==> config.mk <==
export PLATFORM = asap7
export DESIGN_NAME = sar_logic_param
export DESIGN_NICKNAME = d
export VERILOG_FILES = /design/src/rtl/sar_pkg.sv /design/src/rtl/sar_phase_timer.sv /design/src/rtl/sar_logic_param.sv
export SDC_FILE = /design/constraint.sdc
export NUM_CORES = 1
export LEC_CHECK = 0
export BUFFER_PORTS_ARGS = -buffer_cell BUFx2_ASAP7_75t_R
export CORE_MARGIN = 1
export CORE_UTILIZATION = 32
export CORNER = BC
export CTS_CLUSTER_DIAMETER = 25
export DETAILED_ROUTE_END_ITERATION = 7
export HOLD_SLACK_MARGIN = 15.0
export PLACE_DENSITY_LB_ADDON = 0.08
export SLEW_MARGIN = 20
export SYNTH_ARGS = -nofsm -noshare
export SYNTH_HDL_FRONTEND = slang
export SYNTH_SLANG_ARGS = --single-unit
==> constraint.sdc <==
# times in ps, capacitances in fF
create_clock -name CLK -period 200 [get_ports CLK]
set_input_delay 50 -clock CLK [delete_from_list [all_inputs] [get_ports CLK]]
set_output_delay 50 -clock CLK [all_outputs]
set_load 1 [all_outputs]
==> src/rtl/sar_pkg.sv <==
// Shared types and elaboration helpers for the parametrised SAR controller.
package sar_pkg;

  typedef enum logic [2:0] {
    ST_IDLE, ST_SAMPLE, ST_RELEASE, ST_SETTLE, ST_COMPARE, ST_DECIDE, ST_DONE
  } sar_state_e;

  // Phase counter width: enough to hold the longest timed phase.
  function automatic int cnt_width(input int sample_cyc, input int settle_cyc, input int comp_cyc);
    int m;
    m = sample_cyc;
    if (settle_cyc > m) m = settle_cyc;
    if (comp_cyc > m) m = comp_cyc;
    return $clog2(m + 1);
  endfunction

  function automatic bit params_legal(input int n_bit, input int sample_cyc,
                                      input int settle_cyc, input int comp_cyc);
    return (n_bit >= 2) && (n_bit <= 16) && (sample_cyc >= 1) &&
           (settle_cyc >= 1) && (comp_cyc >= 1);
  endfunction

endpackage

==> src/rtl/sar_phase_timer.sv <==
// Loadable down-counter; o_tc is high while the count is zero.
module sar_phase_timer #(
  parameter int W = 2
) (
  input  logic         i_clk,
  input  logic         i_rst,
  input  logic         i_load,
  input  logic [W-1:0] i_val,
  output logic         o_tc
);

  logic [W-1:0] r_cnt;

  always_ff @(posedge i_clk) begin
    if (i_rst)              r_cnt <= '0;
    else if (i_load)        r_cnt <= i_val;
    else if (r_cnt != '0)   r_cnt <= r_cnt - 1'b1;
  end

  assign o_tc = (r_cnt == '0);

endmodule

==> src/rtl/sar_logic_param.sv <==
// Parametrised SAR controller: CDAC switch sequencing, START/BUSY/DONE handshake.
// Optional serial bit stream on DIGITAL_OUT/BIT_VALID when SAR_SERIAL_OUT_EN is defined.
module sar_logic_param
  import sar_pkg::*;
#(
  parameter int N_BIT      = 8,
  parameter int SAMPLE_CYC = 2,
  parameter int SETTLE_CYC = 1,
  parameter int COMP_CYC   = 1
) (
  input  logic             CLK,
  input  logic             RST,
  input  logic             START,
  input  logic             CONT,
  input  logic             COMP_OUT,
  output logic             COMP_CLK,
  output logic             SC,
  output logic [N_BIT-1:0] SDAC,
  output logic [N_BIT-1:0] DOUT,
  output logic             BUSY,
  output logic             DONE
`ifdef SAR_SERIAL_OUT_EN
  ,
  output logic             DIGITAL_OUT,
  output logic             BIT_VALID
`endif
);

  localparam int CW = cnt_width(SAMPLE_CYC, SETTLE_CYC, COMP_CYC);
  localparam int KW = $clog2(N_BIT);
  localparam logic [KW-1:0] K_TOP     = KW'(N_BIT - 1);
  localparam logic [CW-1:0] LD_SAMPLE = CW'(SAMPLE_CYC - 1);
  // DONE already drives SC=1/SDAC=0, so a restart from DONE counts it as the first sample cycle.
  localparam logic [CW-1:0] LD_RESMP  = CW'((SAMPLE_CYC > 1) ? SAMPLE_CYC - 2 : 0);
  localparam logic [CW-1:0] LD_SETTLE = CW'(SETTLE_CYC - 1);
  localparam logic [CW-1:0] LD_COMP   = CW'(COMP_CYC - 1);

  if (!params_legal(N_BIT, SAMPLE_CYC, SETTLE_CYC, COMP_CYC)) begin : g_bad_params
    $error("sar_logic_param: parameter out of legal range");
  end

  sar_state_e       r_state, w_nstate;
  logic [N_BIT-1:0] r_result, w_res_nxt;
  logic [KW-1:0]    r_k, w_k_nxt;
  logic             r_cont;
  logic             w_tc, w_load;
  logic [CW-1:0]    w_ld_val;
  logic             r_sc, r_comp_clk, r_busy, r_done;
  logic [N_BIT-1:0] r_sdac, r_dout;

  sar_phase_timer #(.W(CW)) u_timer (
    .i_clk  (CLK),
    .i_rst  (RST),
    .i_load (w_load),
    .i_val  (w_ld_val),
    .o_tc   (w_tc)
  );

  always_comb begin
    w_nstate  = r_state;
    w_res_nxt = r_result;
    w_k_nxt   = r_k;
    case (r_state)
      ST_IDLE: begin
        w_res_nxt = '0;
        w_k_nxt   = K_TOP;
        if (START) w_nstate = ST_SAMPLE;
      end
      ST_SAMPLE:  if (w_tc) w_nstate = ST_RELEASE;
      ST_RELEASE: w_nstate = ST_SETTLE;
      ST_SETTLE:  if (w_tc) w_nstate = ST_COMPARE;
      ST_COMPARE: if (w_tc) w_nstate = ST_DECIDE;
      ST_DECIDE: begin
        w_res_nxt[r_k] = COMP_OUT;
        if (r_k == '0) begin
          w_nstate = ST_DONE;
        end else begin
          w_nstate = ST_SETTLE;
          w_k_nxt  = r_k - 1'b1;
        end
      end
      ST_DONE: begin
        w_res_nxt = '0;
        w_k_nxt   = K_TOP;
        if (r_cont || START) w_nstate = (SAMPLE_CYC == 1) ? ST_RELEASE : ST_SAMPLE;
        else                 w_nstate = ST_IDLE;
      end
      default: w_nstate = ST_IDLE;
    endcase
  end

  always_comb begin
    w_load = (w_nstate != r_state);
    case (w_nstate)
      ST_SAMPLE:  w_ld_val = (r_state == ST_DONE) ? LD_RESMP : LD_SAMPLE;
      ST_SETTLE:  w_ld_val = LD_SETTLE;
      ST_COMPARE: w_ld_val = LD_COMP;
      default:    w_ld_val = '0;
    endcase
  end

  // Outputs are decoded from the next state so they change on the same edge as the state.
  always_ff @(posedge CLK) begin
    if (RST) begin
      r_state    <= ST_IDLE;
      r_result   <= '0;
      r_k        <= K_TOP;
      r_cont     <= 1'b0;
      r_sc       <= 1'b1;
      r_sdac     <= '0;
      r_comp_clk <= 1'b0;
      r_dout     <= '0;
      r_busy     <= 1'b0;
      r_done     <= 1'b0;
    end else begin
      r_state    <= w_nstate;
      r_result   <= w_res_nxt;
      r_k        <= w_k_nxt;
      if ((r_state == ST_IDLE || r_state == ST_DONE) && START) r_cont <= CONT;
      r_sc       <= (w_nstate inside {ST_IDLE, ST_SAMPLE, ST_DONE});
      r_comp_clk <= (w_nstate == ST_COMPARE);
      r_sdac     <= (w_nstate inside {ST_SETTLE, ST_COMPARE, ST_DECIDE}) ?
                    (w_res_nxt | (N_BIT'(1) << w_k_nxt)) : '0;
      r_busy     <= !(w_nstate inside {ST_IDLE, ST_DONE});
      r_done     <= (w_nstate == ST_DONE);
      if (w_nstate == ST_DONE) r_dout <= w_res_nxt;
    end
  end

  assign COMP_CLK = r_comp_clk;
  assign SC       = r_sc;
  assign SDAC     = r_sdac;
  assign DOUT     = r_dout;
  assign BUSY     = r_busy;
  assign DONE     = r_done;

`ifdef SAR_SERIAL_OUT_EN
  logic r_dig, r_bit_vld;

  always_ff @(posedge CLK) begin
    if (RST) begin
      r_dig     <= 1'b0;
      r_bit_vld <= 1'b0;
    end else begin
      r_bit_vld <= (r_state == ST_DECIDE);
      if (r_state == ST_DECIDE) r_dig <= COMP_OUT;
    end
  end

  assign DIGITAL_OUT = r_dig;
  assign BIT_VALID   = r_bit_vld;
`endif

endmodule

# Yosys cells after proc, flatten, opt, wreduce, memory -nomap -nowiden
# Cells that the tools add are included.
# op_classes
addsub	2
mul	0
n_div	0
order_cmp	2
n_eq_ne	12
n_shift	1
mux	17
bitwise	2
reduce_logical	16
# op_table
op	n
3-bit one-hot mux with 7 select lines	1
3-bit == test, second input constant	6
3-bit two-way mux	6
8-bit one-hot mux with 2 select lines	1
3-bit by 2-bit == test with 1-bit output, second input constant	3
3-bit zero test	3
8-bit bitwise mux	1
8-bit OR	1
1-bit by 3-bit << shifter with 8-bit output, first input constant	1
3-bit by 1-bit == test with 1-bit output, second input constant	2
3-bit one-hot mux with 2 select lines	1
2-bit nonzero test	3
3-bit nonzero test	2
3-bit by 4-bit less-than comparator with 1-bit output, second input constant	1
1-bit two-way mux	4
2-bit two-way mux	2
2-bit OR reduction	2
1-bit demux with 3-bit select	1
3-bit by 1-bit >= comparator with 1-bit output, second input constant	1
3-bit != test	1
3-bit by 1-bit subtractor with 3-bit output, second input constant	1
1-bit logical AND	2
2-bit zero test	1
1-bit logical OR	2
3 further kinds	3
# totals
regBits	37
latchBits	0
ramBits	0
romBits	0
inputBits	5
out_inout_bits	20
elab_cells	63
mem_count	0

# Logic depth before layout (Yosys ltp)
# Gate-level depths: netlist of the first run.
# depth
depth_word	7
ltp_mapped	7
mapped_depth_nobuf	6

# Cells and area by module
# A second synthesis of the first run with hierarchy kept.
# hier_totals
hier_cells	235
area_unflattened_um2	29.131
# by_module_without_submodules
module	instances	cells_each	area_each_um2	seq_area_each_um2
sar_logic_param	1	225	27.819	10.206
sar_phase_timer	1	10	1.312	0.583

# Worst setup path before layout of the first run
# Ideal clock, no wire load.
# synth_timing
path_kind	reg2reg
from	register r_state[0]
to	register u_timer.r_cnt[0]
setup_ps	15.2
t_arrival_ps	186.9
t_required_ps	184.8
slack_ps	-2.0
path_stages_with_launch	8
path_buffers	1
synth_period_minus_slack_ps	202.0
path_cell_list	DFFHQNx1 -> INVx1 -> BUFx2 -> OR3x1 -> AND3x1 -> AO21x2 -> AND5x1 -> AO31x2
# synth_via
elab_chain_len	5
elab_cells_between_ends	18
cone_classes	eq/ne (8); mux (8); reduce/logical (2)
# synth_lines
item	line	source
start, declared	sar_logic_param.sv:42	sar_state_e r_state, w_nstate;
start signal, assigned	sar_logic_param.sv:116	r_state <= w_nstate;
3-bit == test (tied with other cells)	sar_logic_param.sv:63, sar_logic_param.sv:95	
3-bit one-hot mux with 7 select lines	sar_logic_param.sv:63	case (r_state)
3-bit by 1-bit == test with 1-bit output	sar_logic_param.sv:94	case (w_nstate)
1-bit two-way mux	sar_logic_param.sv:94	
2-bit two-way mux	sar_phase_timer.sv:16	else if (i_load) r_cnt <= i_val;
end signal, assigned	sar_phase_timer.sv:16	
end signal, assigned	sar_phase_timer.sv:17	else if (r_cnt != '0) r_cnt <= r_cnt - 1'b1;
end, declared	sar_phase_timer.sv:12	logic [W-1:0] r_cnt;
# Parallel ways exist; a longest one is shown, timed or not.
# A chain may end at the register's enable or synchronous reset.

# Worst setup path after layout of the first run
# layout_timing
from	register r_state[1]
to	register u_timer.r_cnt[0]
# The elaborated chain is that of the path after synthesis.

==> flow_summary_export.csv, run 1 <==
group,metric,value,unit
timing,slew_headroom,84.2,%
placement,port_buffers,24,
cts,clock_path_buffers,2,
placement,place_hpwl,406,microns
yosys,synth-seq-area-share,39.8,%
cts,cts_inserted_buffers,5,
yosys,synth-xor-area-share,1.24,%
timing,worst_pin_slew,50.5,ps
yosys,yosys-top-cells-area,"DFFHQNx1 40%, AO21x1 7.1%, INVx1 5.5%, AOI21x1 5.2%, OA21x2 4.9%",
pwr,ir_worst_vdd,0.00498,V
cts,cts_root_buf,"BUFx2",
yosys,synth_nets,222,
status,status,"completed",
yosys,synth_comb_area_leader,"compound AO/OA/AOI/OAI gates",
detailed_routing,wl_per_cell,1.60,microns
global_route,grt.overflow.total,0,
pwr,power.total,0.901,mW
timing,finalHoldViolCount,0,
run,max_cap_viol_count,0,
pwr,p_clk_share,20.8,%
yosys,synth_top_flop_cell,"DFFHQNx1",
pwr,internal-power,0.583,mW
global_route,grt_max_degree,14,
timing,tns,0,ps
critical_path,cp_max_fo,5,
yosys,synth_seq_cells,37,
die,die_area,126,sq um
die,ios,25,
critical_path,path_cells,"XOR2x1 -> OR3x2 -> AND3x1 -> AO21x2 -> AND5x1 -> AO31x2",
yosys,syn-cell-area,27.1,sq um
cells_and_area,fin_cells,330,
critical_path,cp_slowest_stage_delay,55,ps
cts,clk_latency,39,ps
timing,fmax,5.18,GHz
timing,slew_viol_final,0,
worst_hold_path,worstHoldPathType,"input port to flip-flop",
global_route,grt_pass1_vias,1771,
cells_and_area,diodes,0,
critical_path,critPathLaunchType,"flip-flop",
yosys,syn_area_per_cell,0.125,sq um
cts,clk_pin_slew_worst_paths,26,ps
timing,fin_crit_sh,96.5,%
cts,cts_tree,"built",
critical_path,crit_slowest_cell,"DFFHQNx1",
cts,cts_setup_buffers,0,
placement,dp_cells,322,
detailed_routing,totalWireLength,528,microns
critical_path,critical_path_arrival,226,ps
cells_and_area,drive_above_1_share,33.7,%
critical_path,cp-end-kind,"flip-flop",
cts,numClockSinks,37,
pwr,seqPwrFrac,38.1,%
die,dieHeight,11.2,microns
detailed_routing,vias_per_cell,5.86,
critical_path,worstSetupPathType,"flip-flop to flip-flop",
die,start_util,33.3,%
timing,rsz0062_at_grt,"false",
cts,postCtsHoldBufs,0,
yosys,async_reset_ff_share,0,%
die,rows,33,
cells_and_area,areaGrowthSynthToFinish,22.1,%
yosys,synth_warnings,1,
timing,finalSetupViolCount,0,
timing,finalClockSkew,3.45,ps
critical_path,critical_path_required,233,ps
pwr,power_density,27200,nW/um^2
yosys,synthCells,217,
pwr,leakagePower,21.6,nW
detailed_routing,drt_iter0_drc,29,
yosys,synthSimpleGateAreaFrac,21.5,%
yosys,synth_top_area_share,39.8,%
yosys,synth_top_area_cell,"DFFHQNx1",
detailed_routing,drtAntennaViolNets,0,
cells_and_area,nets,268,
pwr,power_switching_share,35.2,%
cts,h-tree-depth,2,
cts,ctsResizeCount,0,
cells_and_area,final_cell_area,33.1,sq um
yosys,yosysMostFrequentCell,"DFFHQNx1",
global_route,grt_pass1_wl,852,microns
die,coreArea,81.3,sq um
yosys,synth_cell_types,29,
yosys,synth_common_cells,"37 x DFFHQNx1, 34 x INVx1, 22 x AO21x1",
pwr,combPwrFrac,41.1,%
placement,gp_congestion,0.509,
detailed_routing,via_count,1934,
detailed_routing,drc,0,
die,die_width,11.2,microns
global_route,grt_use_total,5.36,%
timing,layout_min_cycle_time,193,ps
placement,placed_area,32.3,sq um
detailed_routing,drt_first_pass_iters,3,
yosys,synth_compound_area_share,28.2,%
yosys,synth_adder_area_share,0,%
pwr,switchingPower,0.317,mW
-- placed cells by master, fill, tap and decap left out, drive strengths merged --
cell    instances
AO21           23
XOR2            1
NOR2           15
NAND2          15
NAND3           3
AOI22           2
BUF            58
OR2             3
AO32            2
AND2            6
OAI21           4
OR4             1
AO31            1
AOI21          12
OA211           3
OAI22           8
DFFHQN         37
INV            35
AND3            6
AO221           1
AND5            2
OA21           13
OR3            12
XNOR2           1
-- critical path: cells and delay by family (launching register included) --
kind	cells	cell delay, ps
XOR/XNOR	1	22
AO/OA/AOI/OAI	2	39
AND/OR/NAND/NOR	3	70
flip-flops	1	55
-- power groups by stage --
stage	Clock [mW]	Combinational [mW]	Sequential (mW)
finish	0.187	0.370	0.343
global route	0.198	0.387	0.345
CTS	0.191	0.372	0.343
detailed placement	0	0.372	0.355
global placement	0	0.376	0.356
floorplan	0	0.283	0.351
-- kinds of logic (layout without fill, tap and decap cells) --
family          count (synthesis)  after routing
simple gates                   63             63
buf+inv                        46             93
xor+xnor                        2              2
flops                          37             37
compound gates                 69             69
-- final cells by class --
cell class                      instances  area (sq um)
Clock buffer                            8         0.831
Timing Repair Buffer                   50          4.20
Sequential cell                        37          10.8
Fill cell                             435          48.2
Tap cell                               66          1.92
Inverter                               35          1.55
Multi-Input combinational cell        134          13.8
-- registers in the layout, indices dropped and copies added (netlist names) --
register,flops
COMP_CLK,1
SDAC,8
DONE,1
u_timer.r_cnt,2
r_k,3
SC,1
BUSY,1
r_cont,1
r_state,3
DOUT,8
r_result,8
-- per-stage QoR --
step | setup slack (ps) | hold slack, ps | utilization, %
floorplan | 1.22 | 34.5 | -
global placement | 5.77 | 35.2 | 39.7
detailed placement | 3.35 | 35.6 | 39.7
CTS | 7.49 | 28.1 | 40.7
global route | 1.19 | 27.4 | 40.7
finish | 6.97 | 29.0 | 40.7
-- metal layers --
layer  global-route usage [%]  up-vias  routed length (microns)
M1                          -      812                        -
M7                          0        -                        0
M6                          0        0                        0
M2                       12.9     1032                      243
M3                       9.75       73                      236
M4                       2.11       17                       34
M5                       1.48        0                       14
-- path summary, 6_finish.rpt --
kind                                  from                to  slack, ps  cells past startpoint
worst max-delay path            r_state[1]  u_timer.r_cnt[0]          7                      6
worst min-delay path                  CONT            r_cont         29                      2
worst max register to register  r_state[1]  u_timer.r_cnt[0]          7                      6
worst min register to register     DOUT[7]           DOUT[7]         36                      1
Power figures use the tool's default switching activity.
==> run 2, diff against run 1 <==
- CORE_UTILIZATION: 32 -> 35
- clock period: 200 -> 170 ps (I/O delays scaled with it)
==> run 2 against run 1 <==
Effect of this change:
- the run now ends with negative setup slack unresolved
- critical path depth stayed put
- die area is 7.1% lower
- clock power increased by 28%
- non-clock buffer count grew 12
- sequential power is 17% higher
- clock skew increased by 0.23 ps
- combinational power is 34% higher
- flip-flop and latch count unchanged
- cell area up 5.4%
- maximum frequency is 4.0% higher
- cell count up 3.0%
- critical endpoint unchanged
==> flow_summary_export.csv, run 2 (synthesized netlist as in run 1, its figures left out) <==
group,metric,value,unit
status,status,"finished with violations",
status,violations,"negative setup slack",
cells_and_area,fillers,415,
cts,cts_root_buf,"BUFx2",
detailed_routing,via_count,1977,
cells_and_area,fin_cells,340,
detailed_routing,drt_iter0_drc,32,
pwr,power_density,32600,nW/um^2
detailed_routing,wl_m2,242,microns
die,coreArea,75.6,sq um
critical_path,critPathLaunchType,"flip-flop",
cells_and_area,areaGrowthSynthToFinish,28.7,%
critical_path,worstReg2RegStart,"r_state[1]",
critical_path,reg2reg_slack,-16,ps
timing,worst_pin_slew,45.9,ps
timing,finalClockSkew,3.69,ps
timing,finalSetupViolCount,27,
die,die_area,117,sq um
critical_path,cp_max_fo,7,
cts,numClockSinks,37,
detailed_routing,totalWireLength,524,microns
cts,cts_tree,"built",
cts,clock_path_buffers,2,
cts,clk_pin_slew_worst_paths,27,ps
pwr,leakagePower,24.0,nW
die,start_util,35.9,%
placement,place_hpwl,407,microns
timing,fin_ws,-15.6,ps
detailed_routing,m4_length,27,microns
cts,cts_inserted_buffers,5,
timing,slew_viol_final,0,
cts,clk_latency,39,ps
global_route,grt_pass1_wl,852,microns
critical_path,worstSetupEndpoint,"u_timer.r_cnt[0]",
cells_and_area,layout_common_cells,"35 x DFFHQNx1, 31 x BUFx3, 30 x INVx1, 30 x BUFx2, 21 x AO21x1",
timing,layout_min_cycle_time,186,ps
run,max_cap_viol_count,0,
timing,finalHoldViolCount,0,
placement,gp_congestion,0.549,
critical_path,critical_path_arrival,217,ps
critical_path,cp-end-kind,"flip-flop",
global_route,grt_pass1_vias,1876,
cts,postCtsHoldBufs,0,
die,ios,25,
timing,fmax,5.39,GHz
critical_path,critical_path_required,202,ps
pwr,ir_worst_vdd,0.00754,V
critical_path,r2r_cells,6,
critical_path,worstSetupPathType,"flip-flop to flip-flop",
cells_and_area,diodes,0,
detailed_routing,wl_per_cell,1.54,microns
placement,dp_cells,330,
timing,fin_crit_sh,109,%
die,die_width,10.8,microns
timing,hold_slack,20.6,ps
global_route,grt.overflow.total,0,
placement,port_buffers,24,
timing,slew_headroom,85.7,%
detailed_routing,vias_per_cell,5.81,
cells_and_area,drive_above_1_share,40.6,%
detailed_routing,drc,0,
worst_hold_path,worstHoldPathType,"input port to flip-flop",
global_route,grt_max_degree,12,
critical_path,cp-startpoint,"r_state[1]",
detailed_routing,drt_first_pass_iters,3,
timing,rsz0062_at_grt,"true",
detailed_routing,m3_length,236,microns
cts,h-tree-depth,2,
critical_path,rr_endpoint,"u_timer.r_cnt[0]",
cells_and_area,nets,280,
detailed_routing,drtAntennaViolNets,0,
global_route,grt_use_total,5.86,%
die,dieHeight,10.8,microns
die,rows,32,
cells_and_area,mostFrequentLayoutCell,"DFFHQNx1",
-- run 2: changes by cell type in the layout (fill, tap and decap cells not counted), sizes merged --
cell,before,now
BUF,58,70
-- run 2: area by class of cell --
cell class | count | area [sq um] | area share (%)
multi-input combinational | 134 | 14.2 | 40.7
sequential | 37 | 10.8 | 31.0
timing repair buffer | 62 | 5.48 | 15.7
tap | 64 | 1.87 | 5.35
inverter | 35 | 1.62 | 4.64
clock buffer | 8 | 0.904 | 2.59
-- run 2: per-layer routing --
layer / track usage [%] / share of wire (%) / vias to the layer above
M7: 0 / 0 / -
M6: 0 / 0 / 0
M5: 1.74 / 3.2 / 0
M4: 1.85 / 5.2 / 17
M3: 10.8 / 45 / 66
M2: 14.2 / 46 / 1058
M1: - / - / 836
-- run 2: metrics by stage --
step	cell area, sq um	worst slack [ps]	util, %	TNS, ps	total power [mW]
2_1_floorplan	27.2	-23.5	-	-316	0.747
3_3_place_gp	33.1	-17.7	43.8	-340	0.898
3_5_place_dp	33.1	-19.9	43.8	-334	0.894
4_1_cts	34.6	-15.1	45.8	-252	1.14
5_1_grt	34.9	-19.6	46.1	-422	1.17
6_report	34.9	-15.6	46.1	-268	1.14
-- run 2: how the worst min path moves through the flow --
stage / start / endpoint / slack [ps] / depth (start not counted)
detailed placement: DOUT[7] / DOUT[7] / 35 / 1
global route: CONT / r_cont / 19 / 2
global placement: DOUT[2] / DOUT[2] / 35 / 1
CTS: CONT / r_cont / 20 / 2
finish: CONT / r_cont / 21 / 2
floorplan: DOUT[0] / DOUT[0] / 34 / 1
-- run 2: power by group --
part / internal (mW) / switching, mW / total, mW
sequential: 0.382 / 0.0199 / 0.402
clock: 0.127 / 0.113 / 0.240
combinational: 0.241 / 0.252 / 0.494
total: 0.750 / 0.386 / 1.14
-- run 2: critical path, cell delays in order, from the launching register on --
cell      delay [ps]
DFFHQNx2          55
INVx2             17
OR4x1             17
AND3x1            23
AO21x2            19
AND5x1            28
AO31x2            18
-- run 2: what timing repair did --
item | 4_1_cts | 5_1_grt
endpoints found under the setup margin | 30 | 32
setup buffers | 1 | 1
pin swaps | 9 | 2
resized for setup | 12 | 5
cloned | 0 | 0
==> run 3, diff against run 2 <==
==> constraint.sdc (replaced) <==
# times in ps, capacitances in fF
create_clock -name CLK -period 170 [get_ports CLK]
set_input_delay 17 -clock CLK [delete_from_list [all_inputs] [get_ports CLK]]
set_output_delay 17 -clock CLK [all_outputs]
set_load 1 [all_outputs]
==> run 3 against run 2 <==
Effect of this change:
- the run still ends with negative setup slack unresolved
- critical path depth did not move
- routed wire length is 2.5% higher
- combinational power grew 4.3%
- via count rose by 2.8%
- global-route usage is 0.19 points higher
- die area did not move
- maximum frequency shrank 0.17%
- clock power hardly changed
- clock-buffer cell count did not move
- non-clock buffer count grew 8
- critical path type unchanged
- critical endpoint unchanged
==> flow_summary_export.csv, run 3 (synthesized netlist as in run 1, its figures left out) <==
group,metric,value,unit
detailed_routing,wl_per_cell,1.54,microns
cts,cts_tree,"built",
cells_and_area,final_util,46.9,%
timing,fin_crit_sh,109,%
timing,finalClockSkew,3.27,ps
worst_hold_path,worstHoldPathType,"input port to flip-flop",
critical_path,worstSetupPathType,"flip-flop to flip-flop",
timing,hold_slack,16.4,ps
timing,tns,-243,ps
detailed_routing,vias_per_cell,5.84,
timing,fin_ws,-15.9,ps
pwr,power.total,1.16,mW
critical_path,critical_path_arrival,219,ps
global_route,grt_pass1_wl,871,microns
critical_path,cp_max_fo,5,
placement,place_hpwl,418,microns
timing,rsz0062_at_grt,"true",
status,status,"finished with violations",
timing,fmax,5.38,GHz
timing,slew_viol_final,0,
cts,clk_latency,39,ps
global_route,grt.overflow.total,0,
cts,h-tree-depth,2,
die,start_util,35.9,%
timing,finalHoldViolCount,0,
cells_and_area,final_cell_area,35.4,sq um
critical_path,critical_path_required,203,ps
timing,layout_min_cycle_time,186,ps
cts,clk_pin_slew_worst_paths,26,ps
placement,dp_slack,-20.2,ps
timing,worst_pin_slew,47.9,ps
pwr,power_density,32700,nW/um^2
placement,dp_cells,334,
detailed_routing,drc,0,
die,coreArea,75.6,sq um
die,ios,25,
cells_and_area,fin_cells,348,
placement,gp_congestion,0.556,
detailed_routing,drt_first_pass_iters,2,
cells_and_area,nets,288,
cells_and_area,layout_common_cells,"35 x DFFHQNx1, 35 x BUFx2, 35 x BUFx3",
pwr,leakagePower,24.4,nW
detailed_routing,drtAntennaViolNets,0,
cts,numClockSinks,37,
status,violations,"negative setup slack",
critical_path,critPathLaunchType,"flip-flop",
critical_path,reg2reg_slack,-16,ps
cells_and_area,drive_above_1_share,41.9,%
timing,slew_headroom,85.0,%
cts,cts_inserted_buffers,5,
placement,placed_area,33.5,sq um
die,die_area,117,sq um
cells_and_area,areaGrowthSynthToFinish,30.7,%
timing,finalSetupViolCount,27,
global_route,grt_pass1_vias,1879,
detailed_routing,via_count,2033,
critical_path,cp-end-kind,"flip-flop",
placement,port_buffers,24,
detailed_routing,totalWireLength,537,microns
detailed_routing,drt_iter0_drc,43,
global_route,grt_use_total,6.05,%
cells_and_area,diodes,0,
die,dieHeight,10.8,microns
die,rows,32,
pwr,ir_worst_vdd,0.00712,V
cts,clock_path_buffers,2,
die,die_width,10.8,microns
global_route,grt_max_degree,12,
cts,cts_root_buf,"BUFx2",
run,max_cap_viol_count,0,
run 3: path summary, 6_finish.rpt:
check	start	endpoint	depth (start not counted)
max	r_state[1]	u_timer.r_cnt[0]	6
min	RST	r_k[0]	4
max reg2reg	r_state[1]	u_timer.r_cnt[0]	6
min reg2reg	DOUT[4]	DOUT[4]	1
run 3: metal layers:
layer	routed length, microns	GRT usage [%]
M5	16	1.59
M4	35	1.93
M3	246	11.4
M2	239	14.6
M6	0	0
M7	0	0
run 3: worst max-delay path, stage by stage (launching register included):
cell	delay (ps)
DFFHQNx2	55
XOR2x1	21
OR3x2	16
AND3x1	22
AO21x2	19
AND5x1	27
AO31x2	18
run 3: final cells by class:
class / instances / area, sq um
multi-input cells: 134 / 14.1
clock buffers: 8 / 0.904
inverters: 35 / 1.66
well taps: 64 / 1.87
flip-flops and latches: 37 / 10.8
fillers: 431 / 40.2
repair buffers: 70 / 6.05
run 3: report_power, final:
group	internal, mW	switching, mW	leakage (nW)
Sequential	0.382	0.0199	6.01
Clock	0.127	0.114	0.718
Combinational	0.256	0.259	17.7
Total	0.764	0.393	24.4
run 3: repair_timing:
action / 4_1_cts / 5_1_grt
gates cloned: 0 / 0
gates resized for setup: 8 / 9
setup endpoints to repair: 30 / 30
hold buffers: 5 / 0
pin swaps: 12 / 5
setup buffers: 0 / 1
endpoints found under the hold margin: 13 / 0
